==> config.mk <==
export PLATFORM = ihp-sg13g2
export DESIGN_NAME = stack_unit
export DESIGN_NICKNAME = d
export VERILOG_FILES = /design/src/rtl/stack_pkg.sv /design/src/rtl/stack_ram.sv /design/src/rtl/stack_unit.sv
export SDC_FILE = /design/constraint.sdc
export NUM_CORES = 1
export LEC_CHECK = 0
export BUFFER_PORTS_ARGS = -buffer_cell sg13g2_buf_4
export CORE_AREA = 24 24 197 200
export DETAILED_ROUTE_END_ITERATION = 10
export DIE_AREA = 0 0 221 224
export SLEW_MARGIN = 20
export SYNTH_ARGS = -nofsm -noshare
export SYNTH_HDL_FRONTEND = slang
export SYNTH_SLANG_ARGS = --single-unit
==> constraint.sdc <==
create_clock -name clk -period 1.6 [get_ports clk]
set_input_delay 0 -clock clk [delete_from_list [all_inputs] [get_ports clk]]
set_output_delay 0 -clock clk [all_outputs]
set_load 0.005 [all_outputs]
==> src/rtl/stack_pkg.sv <==
// Shared definitions for the operand stack: default geometry, count sizing
// and the per-cycle action encoding used by the decoder.
package stack_pkg;

    localparam int DEFAULT_WIDTH = 8;
    localparam int DEFAULT_DEPTH = 16;

    // The count must be able to represent DEPTH itself, hence one extra bit.
    function automatic int count_width(input int depth);
        return $clog2(depth) + 1;
    endfunction

    typedef enum logic [2:0] {
        IDLE     = 3'd0,
        PUSH     = 3'd1,
        POP      = 3'd2,
        TOS      = 3'd3,
        REPLACE  = 3'd4,
        PUSH_TOS = 3'd5
    } action_t;

endpackage

==> src/rtl/stack_ram.sv <==
// Stack storage: DEPTH x WIDTH register file with one synchronous write port
// and one asynchronous read port. Contents are deliberately not reset.
module stack_ram #(
    parameter int WIDTH = 8,
    parameter int DEPTH = 16,
    parameter int AW    = $clog2(DEPTH)
) (
    input  logic             clk,
    input  logic             we,
    input  logic [AW-1:0]    waddr,
    input  logic [WIDTH-1:0] wdata,
    input  logic [AW-1:0]    raddr,
    output logic [WIDTH-1:0] rdata
);

    logic [WIDTH-1:0] mem [DEPTH];

    always_ff @(posedge clk) begin
        if (we) begin
            mem[waddr] <= wdata;
        end
    end

    assign rdata = mem[raddr];

endmodule

==> src/rtl/stack_unit.sv <==
// Operand stack for the stack CPU datapath: action decoder, stack pointer,
// sticky error flags and registered top-of-stack read result.
module stack_unit
    import stack_pkg::*;
#(
    parameter int WIDTH = DEFAULT_WIDTH,
    parameter int DEPTH = DEFAULT_DEPTH
) (
    input  logic                          clk,
    input  logic                          rst,
    input  logic                          push,
    input  logic                          pop,
    input  logic                          tos,
    input  logic [WIDTH-1:0]              din,
    output logic [WIDTH-1:0]              dout,
    output logic                          dout_valid,
    output logic [count_width(DEPTH)-1:0] count,
    output logic                          empty,
    output logic                          full,
    output logic                          ovf,
    output logic                          udf,
    input  logic                          clear_err
);

    localparam int AW = $clog2(DEPTH);
    localparam int CW = count_width(DEPTH);

    logic [CW-1:0]    sp_reg;
    logic [CW-1:0]    sp_next;
    action_t          action;
    logic             is_empty;
    logic             is_full;
    logic             do_read;
    logic             do_write;
    logic             ovf_set;
    logic             udf_set;
    logic [AW-1:0]    top_addr;
    logic [AW-1:0]    wr_addr;
    logic [WIDTH-1:0] rd_data;

    assign is_empty = (sp_reg == '0);
    assign is_full  = (sp_reg == CW'(DEPTH));
    assign top_addr = AW'(sp_reg - CW'(1));

    // An empty stack demotes any combined read/push to a plain push and a
    // lone read to no action; the underflow flag records the failed read.
    always_comb begin
        action = IDLE;
        if (push && pop) begin
            action = is_empty ? PUSH : REPLACE;
        end else if (pop) begin
            action = is_empty ? IDLE : POP;
        end else if (push && tos) begin
            action = is_empty ? PUSH : PUSH_TOS;
        end else if (push) begin
            action = PUSH;
        end else if (tos) begin
            action = is_empty ? IDLE : TOS;
        end
    end

    always_comb begin
        udf_set  = (pop || tos) && is_empty;
        // Replace keeps sp unchanged, so it can never overflow.
        ovf_set  = push && !pop && is_full;
        do_read  = (action == REPLACE) || (action == POP) ||
                   (action == PUSH_TOS) || (action == TOS);
        do_write = (action == REPLACE) ||
                   (((action == PUSH) || (action == PUSH_TOS)) && !is_full);
        wr_addr  = (action == REPLACE) ? top_addr : sp_reg[AW-1:0];
        sp_next  = sp_reg;
        if (action == POP) begin
            sp_next = sp_reg - CW'(1);
        end else if (((action == PUSH) || (action == PUSH_TOS)) && !is_full) begin
            sp_next = sp_reg + CW'(1);
        end
    end

    stack_ram #(
        .WIDTH (WIDTH),
        .DEPTH (DEPTH),
        .AW    (AW)
    ) u_ram (
        .clk   (clk),
        .we    (do_write && !rst),
        .waddr (wr_addr),
        .wdata (din),
        .raddr (top_addr),
        .rdata (rd_data)
    );

    always_ff @(posedge clk or posedge rst) begin
        if (rst) begin
            sp_reg     <= '0;
            empty      <= 1'b1;
            full       <= 1'b0;
            dout       <= '0;
            dout_valid <= 1'b0;
            ovf        <= 1'b0;
            udf        <= 1'b0;
        end else begin
            sp_reg     <= sp_next;
            empty      <= (sp_next == '0);
            full       <= (sp_next == CW'(DEPTH));
            dout_valid <= do_read;
            if (do_read) begin
                dout <= rd_data;
            end
            // A new error in the same cycle as clear_err takes precedence.
            ovf <= ovf_set || (ovf && !clear_err);
            udf <= udf_set || (udf && !clear_err);
        end
    end

    assign count = sp_reg;

endmodule

---- After elaboration in Yosys (flattened, before gate mapping) ----
Memories as Yosys holds them, arrays and structs flattened. A register that Yosys moved wholly into a read port is not among the register bits.
Index checks and enable logic that the tools add are counted.
storage, ports and cells
  memories ................................ 1
  register bits after elaboration ......... 10
  RAM bits ................................ 128
  input bits .............................. 14
  output and inout port bits .............. 18
memories
  memory     depth  width  read ports  clocked after Yosys merged registers in  write ports  RTL line         text
  u_ram.mem  16     8      1           1                                        1            stack_ram.sv:16  logic [WIDTH-1:0] mem [DEPTH];
operators by class
  add/sub/neg operators ................... 2
  multiplexer cells ....................... 14
  reduce and logical (&&, ||, !) cells .... 23
  eq/ne operators ......................... 7
operator list
  cell                                                 count
  2-to-1 mux 3 bit                                     5
  equality test 5 bit, second input constant           2
  logical NOT 5 bit                                    2
  2-to-1 mux 5 bit                                     2
  logical AND 1 bit                                    9
  logical OR 1 bit                                     8
  2-to-1 mux 2 bit                                     4
  equality test 3 x 2 -> 1 bit, second input constant  2
  equality test 3 bit, second input constant           2
  adder 5 x 1 -> 5 bit, second input constant          1
  subtractor 5 x 1 -> 5 bit, second input constant     1
  logical NOT 1 bit                                    4
  2-to-1 mux 4 bit                                     1
  equality test 3 x 1 -> 1 bit, second input constant  1
  2-to-1 mux 1 bit                                     2

---- Longest topological paths before layout ----
Gate-level depths: netlist (run 1).
  word-level depth ........................ 14
  gate-level depth with buffers ........... 9

---- Modules after synthesis ----
From an unflattened synthesis (run 1), not the netlist that was laid out.
second synthesis, totals
  cell total of the unflattened synthesis .. 507
  area, all modules ....................... 12997.6 um2
by module, submodules not included
  module      instances  sequential area each (um2)  cells each  area each (um2)
  stack_ram   1          6270.6                      386         10922.1
  stack_unit  1          881.8                       121         2075.5

---- Least setup slack after synthesis (run 1) ----
Ideal clock, no wire load.
  path type ............................... register to register
  from .................................... register sp_reg[1], in the netlist count[1]
  to ...................................... register dout[7] (read register of u_ram.mem)
  slack ................................... 0.300 ns
  buffers on the path ..................... 4
  stages on the path, launching flop included .. 8
  setup time .............................. 0.132 ns
  data arrival time ....................... 1.167 ns
  cells stage by stage .................... dfrbpq_1 > buf_4 > buf_4 > buf_1 > buf_2 > mux4_1 > a21oi_1 > a221oi_1
on the way
  cells in the longest elaborated chain, start to end .. 11
  elaborated cells between the ends (all ways) .. 18
  those cells by class .................... add/sub (1); eq/ne (4); mux (9); reduce/logical (4)
RTL lines
  what                                                                        RTL line           text
  start, declared                                                             stack_unit.sv:28   logic [CW-1:0] sp_reg;
  start signal, assigned                                                      stack_unit.sv:102  sp_reg <= sp_next;
  logical NOT 5 bit                                                           stack_unit.sv:41   assign is_empty = (sp_reg == '0);
  2-to-1 mux 2 bit                                                            stack_unit.sv:58   action = is_empty ? IDLE : TOS;
  2-to-1 mux 2 bit                                                            stack_unit.sv:57   end else if (tos) begin
  2-to-1 mux 2 bit                                                            stack_unit.sv:55   end else if (push) begin
  2-to-1 mux 3 bit                                                            stack_unit.sv:53   end else if (push && tos) begin
  2-to-1 mux 3 bit                                                            stack_unit.sv:51   end else if (pop) begin
  2-to-1 mux 3 bit                                                            stack_unit.sv:49   if (push && pop) begin
  equality test 3 bit / equality test 3 x 2 -> 1 bit (equally long branches)  stack_unit.sv:66   do_read = (action == REPLACE) || (action == POP) ||
  logical OR 1 bit (2 in a row)                                               stack_unit.sv:66
  logical OR 1 bit                                                            stack_unit.sv:67   (action == PUSH_TOS) || (action == TOS);
  end, declared                                                               stack_unit.sv:15   output logic [WIDTH-1:0] dout,
Parallel ways exist; a longest one is shown, timed or not.

---- Worst setup path after layout (run 1) ----
  from .................................... register sp_reg[2], in the netlist count[2]
  to ...................................... register dout[6] (read register of u_ram.mem)
The elaborated chain is that of the path after synthesis.

==> results of run 1 <==
metrics by stage:
step | hold slack [ns] | worst slack [ns]
final | 0.2182 | 0.09901
after global routing | 0.1606 | 0.01493
after CTS | 0.007528 | 0.02976
after detailed placement | 0.1675 | 0.05865
after global placement | 0.1614 | 0.1022
after floorplan | 0.08092 | 0.3004
state kept, by name, summed over array words and instances, names as in the netlist:
name / cells
u_ram.mem: 128
dout_valid: 1
empty: 1
ovf: 1
udf: 1
full: 1
count: 5
dout: 8
layout make-up:
cell class                      count  area, um2  area share, %
Sequential cell                   146       7154          42.85
Multi-Input combinational cell    394       5403          32.36
Timing Repair Buffer              142       1531          9.172
Clock buffer                       49       1504          9.009
Tie cell                          128      929.0          5.564
Inverter                           18      97.98         0.5868
Clock inverter                     14      76.20         0.4564
logic make-up (layout without fill, tap and decap cells):
logic type,after synthesis,after routing,share of synthesized area [%]
AOI/OAI and AO/OA,95,95,7.842
xor gates and xnor gates,1,1,0.1101
buffers and inverters,84,223,4.941
DFF,146,146,54.25
muxes,157,157,22.97
other,1,128,0.05505
and+or+nand+nor,141,141,9.827
worst min-delay path by stage:
stage                   start          endpoint  depth (start not counted)  slack, ns
finish                 din[3]  u_ram.mem[10][3]                          3       0.22
global route           din[4]   u_ram.mem[6][4]                          3       0.16
CTS                       pop               udf                          4      0.008
detailed placement  clear_err               ovf                          2       0.17
global placement    clear_err               ovf                          2       0.16
floorplan           clear_err               ovf                          1       0.08
cell usage in the layout, fill, tap and decap left out, types with 4 or more instances in the layout:
master | netlist | final
a21o_1 | 8 | 8
a21oi_1 | 22 | 22
a221oi_1 | 23 | 23
a22oi_1 | 10 | 10
and2_1 | 12 | 11
and3_1 | 5 | 5
buf_1 | 40 | 62
buf_16 | 0 | 16
buf_2 | 21 | 26
buf_4 | 5 | 36
buf_8 | 0 | 37
dfrbpq_1 | 146 | 145
dlygate4sd3_1 | 0 | 14
inv_1 | 18 | 32
mux2_1 | 148 | 147
mux4_1 | 9 | 9
nand2_1 | 24 | 24
nand2b_1 | 12 | 12
nand3_1 | 14 | 14
nand3b_1 | 5 | 5
nand4_1 | 4 | 4
nor2_1 | 22 | 22
nor2b_1 | 10 | 10
nor3_1 | 14 | 12
nor3_2 | 2 | 4
o21ai_1 | 32 | 32
or2_1 | 5 | 4
tiehi | 1 | 128
per-layer routing:
metal / part of all wire [%] / up-vias
Metal2: 48 / 2565
Metal5: 0.074 / -
Metal1: - / 2755
Metal3: 46 / 190
Metal4: 5.2 / 7
worst register-to-register path, stage delays in order, from the launching register on:
cell,delay (ns)
dfrbpq_1,0.23
buf_2,0.17
buf_2,0.16
buf_2,0.14
and2_1,0.10
mux4_1,0.17
a22oi_1,0.08
nor3_1,0.17
or3_1,0.14
power breakdown:
group | internal [mW] | switching [mW]
Sequential | 7.14 | 0.597
Combinational | 2.23 | 2.08
Clock | 2.99 | 1.30
timing repair:
action,4_1_cts,5_1_grt
hold buffers,13,1
setup buffers,0,2
setup endpoints to repair,0,93
endpoints found under the hold margin,55,1
resized for setup,0,16
==> impl_metrics.env, run 1 <==
export IMPL_area_growth_pct=26.64
export IMPL_max_vdd_ir_drop_mv=12.54
export IMPL_ys_ff_latch=146
export IMPL_final_max_slew_viol_count=0
export IMPL_drv_fanout=1
export IMPL_cp_common_cell="buf_2"
export IMPL_clk_latency_ns=0.38
export IMPL_syn_area_per_cell_um2=21.09
export IMPL_yosysTopAreaCell="dfrbpq_1"
export IMPL_cts_sinks=146
export IMPL_path_clk_slew_ns=0.03
export IMPL_grt_usage_pct=7.712
export IMPL_synth_top_cell_area_share_pct=54.25
export IMPL_syn_area_um2=13180
export IMPL_metal3_usage_pct=12.99
export IMPL_fin_area_um2=16700
export IMPL_dr_pass1_iters=6
export IMPL_tightest_slew_ns=0.3634
export IMPL_period_share_pct=93.81
export IMPL_coreArea_um2=29390
export IMPL_reg2reg_depth=8
export IMPL_p_leak_nw=919.7
export IMPL_wl_metal4_um=1482
export IMPL_cts_buffers=49
export IMPL_rsz0062_at_grt="false"
export IMPL_cp_num_buf_inv=3
export IMPL_wl_metal2_um=13690
export IMPL_total_power_mw=16.33
export IMPL_dp_hpwl_um=20830
export IMPL_cpPeakStageDelay_ns=0.23
export IMPL_cts_tree="done"
export IMPL_grt_pass1_wl_um=42830
export IMPL_portBuffers=31
export IMPL_final_antenna_net_count=0
export IMPL_worstPathRequired_ns=1.86
export IMPL_violations="max-fanout violations"
export IMPL_initial_core_util_pct=44.85
export IMPL_worst_ep_arrival_time_ns=1.76
export IMPL_use_metal2_pct=17.91
export IMPL_path_cells="buf_2, buf_2, buf_2, and2_1, mux4_1, a22oi_1, nor3_1, or3_1"
export IMPL_powerDensity_nw_per_um2=978.3
export IMPL_ios=32
export IMPL_fillCellCount=1509
export IMPL_instances_no_fill=891
export IMPL_clock_path_buffers=3
export IMPL_ys_flop_type="dfrbpq_1"
export IMPL_die_y_um=224
export IMPL_fin_crit_ns=1.501
export IMPL_drive_above_1_share_pct=14.03
export IMPL_diodes=0
export IMPL_hold_viol_final=0
export IMPL_cp_depth=8
export IMPL_gr_usage_metal4_pct=0.4107
export IMPL_grt_pass1_vias=5759
export IMPL_cts_root_buffer="buf_8"
export IMPL_reg2reg_from="count[2]"
export IMPL_placed_area_um2=14810
export IMPL_yosysSeqAreaShare_pct=54.25
export IMPL_maxCapViolCount=0
export IMPL_die_width_um=221
export IMPL_wl_metal3_um=13190
export IMPL_critPathKind="flip-flop to flip-flop"
export IMPL_hold_class="input port to flip-flop"
export IMPL_drc_errors=0
export IMPL_setup_viol=0
export IMPL_crit_slowest_cell="dfrbpq_1"
export IMPL_fin_util_pct=56.80
export IMPL_start_kind="flip-flop"
export IMPL_dp_cells=812
export IMPL_h_tree_depth=5
export IMPL_ys_types=31
export IMPL_yosysMostFrequentCell="mux2_1"
export IMPL_endpoint="dout[6]"
export IMPL_wl_per_cell_um=31.86
export IMPL_grt_busiest_layer="Metal2"
export IMPL_ys_warn_count=1
export IMPL_die_area_um2=49500
export IMPL_max_freq_mhz=666.2
export IMPL_synth_area_top_cells="dfrbpq_1, mux2_1, mux4_1"
export IMPL_vias_per_cell=6.192
export IMPL_grt_max_degree=17
export IMPL_drt_initial_drc_count=258
export IMPL_grt_ovfl_total=0
export IMPL_layout_nets=893
export IMPL_rr_endpoint="dout[6]"
export IMPL_routed_wirelength_um=28390
export IMPL_rows=45
export IMPL_outcome="complete, but fails checks"
export IMPL_antenna_found_initial=0
export IMPL_num_vias=5517
export IMPL_taps=0
export IMPL_slew_headroom_pct=85.51
export IMPL_critPathTopFamily="buffers and inverters"
export IMPL_yosys_top_cells_count="mux2_1, dfrbpq_1, buf_1, o21ai_1, nand2_1"
export IMPL_cp_max_fo=8
export IMPL_r2r_setup_slack_ns=0.1
export IMPL_skew_ns=0.02315
export IMPL_cp_startpoint="count[2]"
export IMPL_syn_inst=625
export IMPL_crit_path_end_kind="flip-flop"
export IMPL_fin_tns_setup_ns=0
export IMPL_globalplace_congestion=0.5148
Note: power is estimated with default switching activity, not from simulation.
==> run 2, diff against run 1 <==
--- a/config.mk
+++ b/config.mk
@@ -9,2 +9,3 @@
 export CORE_AREA = 24 24 197 200
+export CTS_CLUSTER_DIAMETER = 150
 export DETAILED_ROUTE_END_ITERATION = 10
==> constraint.sdc (replaced) <==
create_clock -name clk -period 1.6 [get_ports clk]
set_input_delay 0.08 -clock clk [delete_from_list [all_inputs] [get_ports clk]]
set_output_delay 0.08 -clock clk [all_outputs]
set_load 0.02 [all_outputs]
==> run 2 against run 1 <==
Compared with the run above: the flow still finishes with violations (max-fanout violations); flip-flop and latch count is the same; clock-buffer cell count unchanged; sequential share of layout area rose by 0.26 points; largest cell class unchanged.
==> impl_metrics.env, run 2 (synthesis gave the netlist of run 1 again) <==
export IMPL_r2r_setup_slack_ns=0.08
export IMPL_final_max_slew_viol_count=0
export IMPL_slew_headroom_pct=85.24
export IMPL_whs_path_depth=3
export IMPL_dp_slack_ns=0.07366
export IMPL_dp_cells=812
export IMPL_clk_latency_ns=0.37
export IMPL_setup_viol=0
export IMPL_coreArea_um2=29390
export IMPL_globalplace_congestion=0.5151
export IMPL_portBuffers=31
export IMPL_maxCapViolCount=0
export IMPL_powerDensity_nw_per_um2=989.0
export IMPL_max_freq_mhz=658.1
export IMPL_final_antenna_net_count=0
export IMPL_worstPathRequired_ns=1.85
export IMPL_drc_errors=0
export IMPL_area_growth_pct=25.86
export IMPL_layout_nets=888
export IMPL_diodes=0
export IMPL_cts_tree="done"
export IMPL_clock_path_buffers=3
export IMPL_reg2reg_depth=6
export IMPL_drt_initial_drc_count=271
export IMPL_regMostFlops="u_ram.mem"
export IMPL_ios=32
export IMPL_grt_max_degree=17
export IMPL_tightest_slew_ns=0.3700
export IMPL_routed_wirelength_um=28180
export IMPL_die_y_um=224
export IMPL_cts_sinks=146
export IMPL_wl_per_cell_um=31.81
export IMPL_fin_crit_ns=1.520
export IMPL_placed_area_um2=14810
export IMPL_worst_hold_path_endpoint="u_ram.mem[9][6]"
export IMPL_taps=0
export IMPL_initial_core_util_pct=44.85
export IMPL_fin_tns_setup_ns=0
export IMPL_period_share_pct=94.97
export IMPL_p_leak_nw=914.8
export IMPL_cp_max_fo=8
export IMPL_setup_ws_ns=0.08050
export IMPL_die_width_um=221
export IMPL_dp_hpwl_um=20780
export IMPL_rows=45
export IMPL_grt_usage_pct=7.619
export IMPL_path_clk_slew_ns=0.03
export IMPL_hold_class="input port to flip-flop"
export IMPL_crit_path_end_kind="flip-flop"
export IMPL_die_area_um2=49500
export IMPL_max_vdd_ir_drop_mv=8.614
export IMPL_reg2reg_from="count[0]"
export IMPL_rr_endpoint="u_ram.mem[0][7]"
export IMPL_num_vias=5483
export IMPL_worst_ep_arrival_time_ns=1.77
export IMPL_drv_fanout=1
export IMPL_instances_no_fill=886
export IMPL_violations="max-fanout violations"
export IMPL_hold_viol_final=0
export IMPL_critPathKind="flip-flop to flip-flop"
export IMPL_cts_root_buffer="buf_8"
export IMPL_outcome="complete, but fails checks"
export IMPL_grt_pass1_wl_um=42300
export IMPL_vias_per_cell=6.188
export IMPL_final_cell_mix="mux2_1, dfrbpq_1, tiehi, buf_1, buf_8"
export IMPL_grt_ovfl_total=0
export IMPL_rsz0062_at_grt="false"
export IMPL_drive_above_1_share_pct=13.21
export IMPL_antenna_found_initial=0
export IMPL_fin_area_um2=16590
export IMPL_largest_register_ffs=128
export IMPL_dr_pass1_iters=4
export IMPL_cts_buffers=49
export IMPL_layout_commonest_cell="mux2_1"
export IMPL_h_tree_depth=5
export IMPL_worstHoldStart="din[6]"
export IMPL_grt_pass1_vias=5611
export IMPL_start_kind="flip-flop"
export IMPL_skew_ns=0.007459
export IMPL_fin_util_pct=56.45
==> run 2: changes by cell type in the layout (fill, tap and decap cells not counted), sizes merged <==
cell | previous run | this run
buf | 177 | 176
dlygate4sd3 | 14 | 10
==> run 2: cell type report <==
class,count,area [um2]
clock inverters,14,76.20
inverters,18,97.98
multi-input cells,394,5392
clock buffers,49,1504
repair buffers,137,1441
tie cells,128,929.0
fillers,1557,12800
flip-flops and latches,146,7152
==> run 2: where the power goes <==
part	total [mW]	internal, mW	switching [mW]
Clock	4.30	2.99	1.32
Combinational	4.37	2.21	2.16
Sequential	7.73	7.14	0.595
==> run 2: repair_timing <==
item,4_1_cts,5_1_grt
setup endpoints to repair,0,40
gates resized for setup,0,6
hold buffers,10,0
hold endpoints to repair,31,0
setup buffers,0,1
==> run 2: critical path: stages, from the launching register on <==
cell and delay, ns:
dfrbpq_1 0.24, or2_1 0.22, o21ai_1 0.19, and2_1 0.18
nand4_1 0.17, buf_1 0.22, mux2_1 0.18
==> run 2: worst max path at each step <==
stage / start / to
final: count[0] / u_ram.mem[0][7]
after global routing: count[1] / u_ram.mem[0][7]
after CTS: count[0] / u_ram.mem[12][4]
after detailed placement: count[0] / u_ram.mem[12][1]
after global placement: count[2] / dout[6]
after floorplan: count[1] / dout[7]
==> run 2: metrics by stage <==
step | hold slack (ns) | power, mW
after floorplan | 0.1612 | 10.56
after global placement | 0.2413 | 11.95
after detailed placement | 0.2569 | 12.04
after CTS | 0.04799 | 16.40
after global routing | 0.06929 | 17.09
final | 0.07854 | 16.41
==> run 2: per-layer routing <==
metal | vias up | GRT usage, % | routed length [um]
Metal4 | 2 | 0.5156 | 1432
Metal1 | 2746 | - | -
Metal3 | 200 | 12.82 | 13000
Metal2 | 2535 | 17.60 | 13740
Metal5 | - | 0 | 0
==> run 3, diff against run 2 <==
- CORE_AREA: 24 24 197 200 -> 24 24 207 210
- DIE_AREA: 0 0 221 224 -> 0 0 231 234
- SETUP_SLACK_MARGIN: default -> 0.02
- SKIP_CTS_REPAIR_TIMING: default -> 1
==> run 3 against run 2 <==
Compared with the run above: the flow still finishes with violations (max-fanout violations); clock power hardly changed; non-clock buffer count is 7 lower; cell area is 0.23% lower; combinational power hardly changed; fmax is 0.33% lower; critical endpoint is now dout[7].
==> impl_metrics.env, run 3 (synthesis gave the netlist of run 1 again) <==
export IMPL_outcome="complete, but fails checks"
export IMPL_violations="max-fanout violations"
export IMPL_r2r_setup_slack_ns=0.08
export IMPL_p_sw_mw=4.106
export IMPL_num_vias=5505
export IMPL_largest_register_ffs=128
export IMPL_top_layer_used="Metal5"
export IMPL_fin_crit_ns=1.525
export IMPL_powerDensity_nw_per_um2=992.8
export IMPL_dp_hpwl_um=21010
export IMPL_antenna_found_initial=0
export IMPL_reg2reg_depth=9
export IMPL_rsz0062_at_grt="false"
export IMPL_crit_path_end_kind="flip-flop"
export IMPL_dr_pass1_iters=5
export IMPL_rows=48
export IMPL_globalplace_congestion=0.5151
export IMPL_routed_wirelength_um=28210
export IMPL_total_power_mw=16.44
export IMPL_fin_tns_setup_ns=0
export IMPL_start_kind="flip-flop"
export IMPL_cp_max_fo=7
export IMPL_die_area_um2=54050
export IMPL_grt_pass1_wl_um=42790
export IMPL_cts_tree="done"
export IMPL_diodes=0
export IMPL_wl_metal3_um=13060
export IMPL_p_int_mw=12.33
export IMPL_portBuffers=31
export IMPL_coreArea_um2=33180
export IMPL_rr_endpoint="dout[7]"
export IMPL_hold_class="input port to async pin"
export IMPL_die_y_um=234
export IMPL_vias_per_cell=6.263
export IMPL_grt_pass1_vias=5659
export IMPL_slew_headroom_pct=88.55
export IMPL_drive_above_1_share_pct=13.99
export IMPL_hold_viol_final=0
export IMPL_cts_root_buffer="buf_8"
export IMPL_clockPowerShare_pct=26.1
export IMPL_taps=0
export IMPL_grt_max_degree=17
export IMPL_max_vdd_ir_drop_mv=16.39
export IMPL_regMostFlops="u_ram.mem"
export IMPL_drt_initial_drc_count=316
export IMPL_worstPathRequired_ns=1.82
export IMPL_seq_power_share_pct=47.2
export IMPL_reg2reg_from="count[0]"
export IMPL_p_leak_nw=1157
export IMPL_final_antenna_net_count=0
export IMPL_skew_ns=0.01071
export IMPL_wl_per_cell_um=32.10
export IMPL_layout_nets=881
export IMPL_p_comb_share_pct=26.7
export IMPL_final_cell_mix="mux2_1, dfrbpq_1, tiehi, buf_1, buf_4"
export IMPL_max_freq_mhz=655.9
export IMPL_cts_buffers=49
export IMPL_h_tree_depth=5
export IMPL_path_clk_slew_ns=0.03
export IMPL_worst_ep_arrival_time_ns=1.75
export IMPL_drv_fanout=1
export IMPL_critPathKind="flip-flop to flip-flop"
export IMPL_drc_errors=0
export IMPL_clk_latency_ns=0.37
export IMPL_ios=32
export IMPL_final_max_slew_viol_count=0
export IMPL_grt_ovfl_total=0
export IMPL_initial_core_util_pct=39.73
export IMPL_layout_commonest_cell="mux2_1"
export IMPL_setup_viol=0
export IMPL_die_width_um=231
export IMPL_cts_sinks=146
export IMPL_area_growth_pct=25.57
export IMPL_wl_metal2_um=14030
export IMPL_clock_path_buffers=3
export IMPL_grt_usage_pct=6.986
export IMPL_maxCapViolCount=0
export IMPL_period_share_pct=95.28
export IMPL_wl_metal4_um=1086
export IMPL_tightest_slew_ns=0.2871
export IMPL_swShare_pct=24.98
==> run 3: per-layer routing <==
layer	vias to the layer above	track usage, %
Metal5	-	0
Metal4	2	0.2101
Metal3	174	11.59
Metal2	2598	16.71
Metal1	2731	-
==> run 3: power by group through the flow <==
stage               logic, mW  registers, mW  clock network [mW]
detailed placement       4.25           7.79                   0
global route             4.76           7.88                4.48
CTS                      4.29           7.76                4.32
floorplan                2.95           7.61                   0
global placement         4.19           7.75                   0
finish                   4.38           7.76                4.29
==> run 3: layout make-up <==
type / instances / area [um2]
Multi-Input combinational cell: 394 / 5432
Sequential cell: 146 / 7154
Clock buffer: 49 / 1504
Timing Repair Buffer: 130 / 1361
Clock inverter: 14 / 76.20
Inverter: 18 / 97.98
Tie cell: 128 / 929.0
Fill cell: 1841 / 16630
==> run 3: critical path, cell delays in order (launching register included) <==
cell and delay, ns:
dfrbpq_1 0.23, buf_1 0.14, buf_2 0.13, buf_2 0.12, nor2_1 0.10, buf_2 0.16, and3_1 0.15, a221oi_1 0.06
a21o_1 0.16, a221oi_1 0.13
==> run 3: how the worst max path moves through the flow <==
| stage | slack, ns | from | endpoint | depth (start not counted) |
|---|---|---|---|---|
| 2_1_floorplan | 0.23 | count[1] | dout[7] | 7 |
| 3_3_place_gp | 0.04 | count[0] | dout[4] | 8 |
| 3_5_place_dp | 0.008 | count[0] | dout[4] | 8 |
| 4_1_cts | -0.008 | count[0] | dout[4] | 8 |
| 5_1_grt | 0.02 | count[2] | u_ram.mem[6][4] | 7 |
| 6_report | 0.08 | count[0] | dout[7] | 9 |
==> run 3: per-stage QoR <==
stage / instance area, um2 / instances / hold slack [ns] / util [%] / setup WS [ns]
after detailed placement: 14730 / 806 / 0.2637 / 44.39 / 0.008122
after CTS: 16310 / 869 / -0.1336 / 49.15 / -0.008464
after global routing: 16550 / 879 / 0.06229 / 49.89 / 0.01987
final: 16550 / 879 / 0.08095 / 49.89 / 0.07547
after global placement: 14730 / 806 / 0.2447 / 44.39 / 0.03934
after floorplan: 14110 / 752 / 0.1612 / - / 0.2259
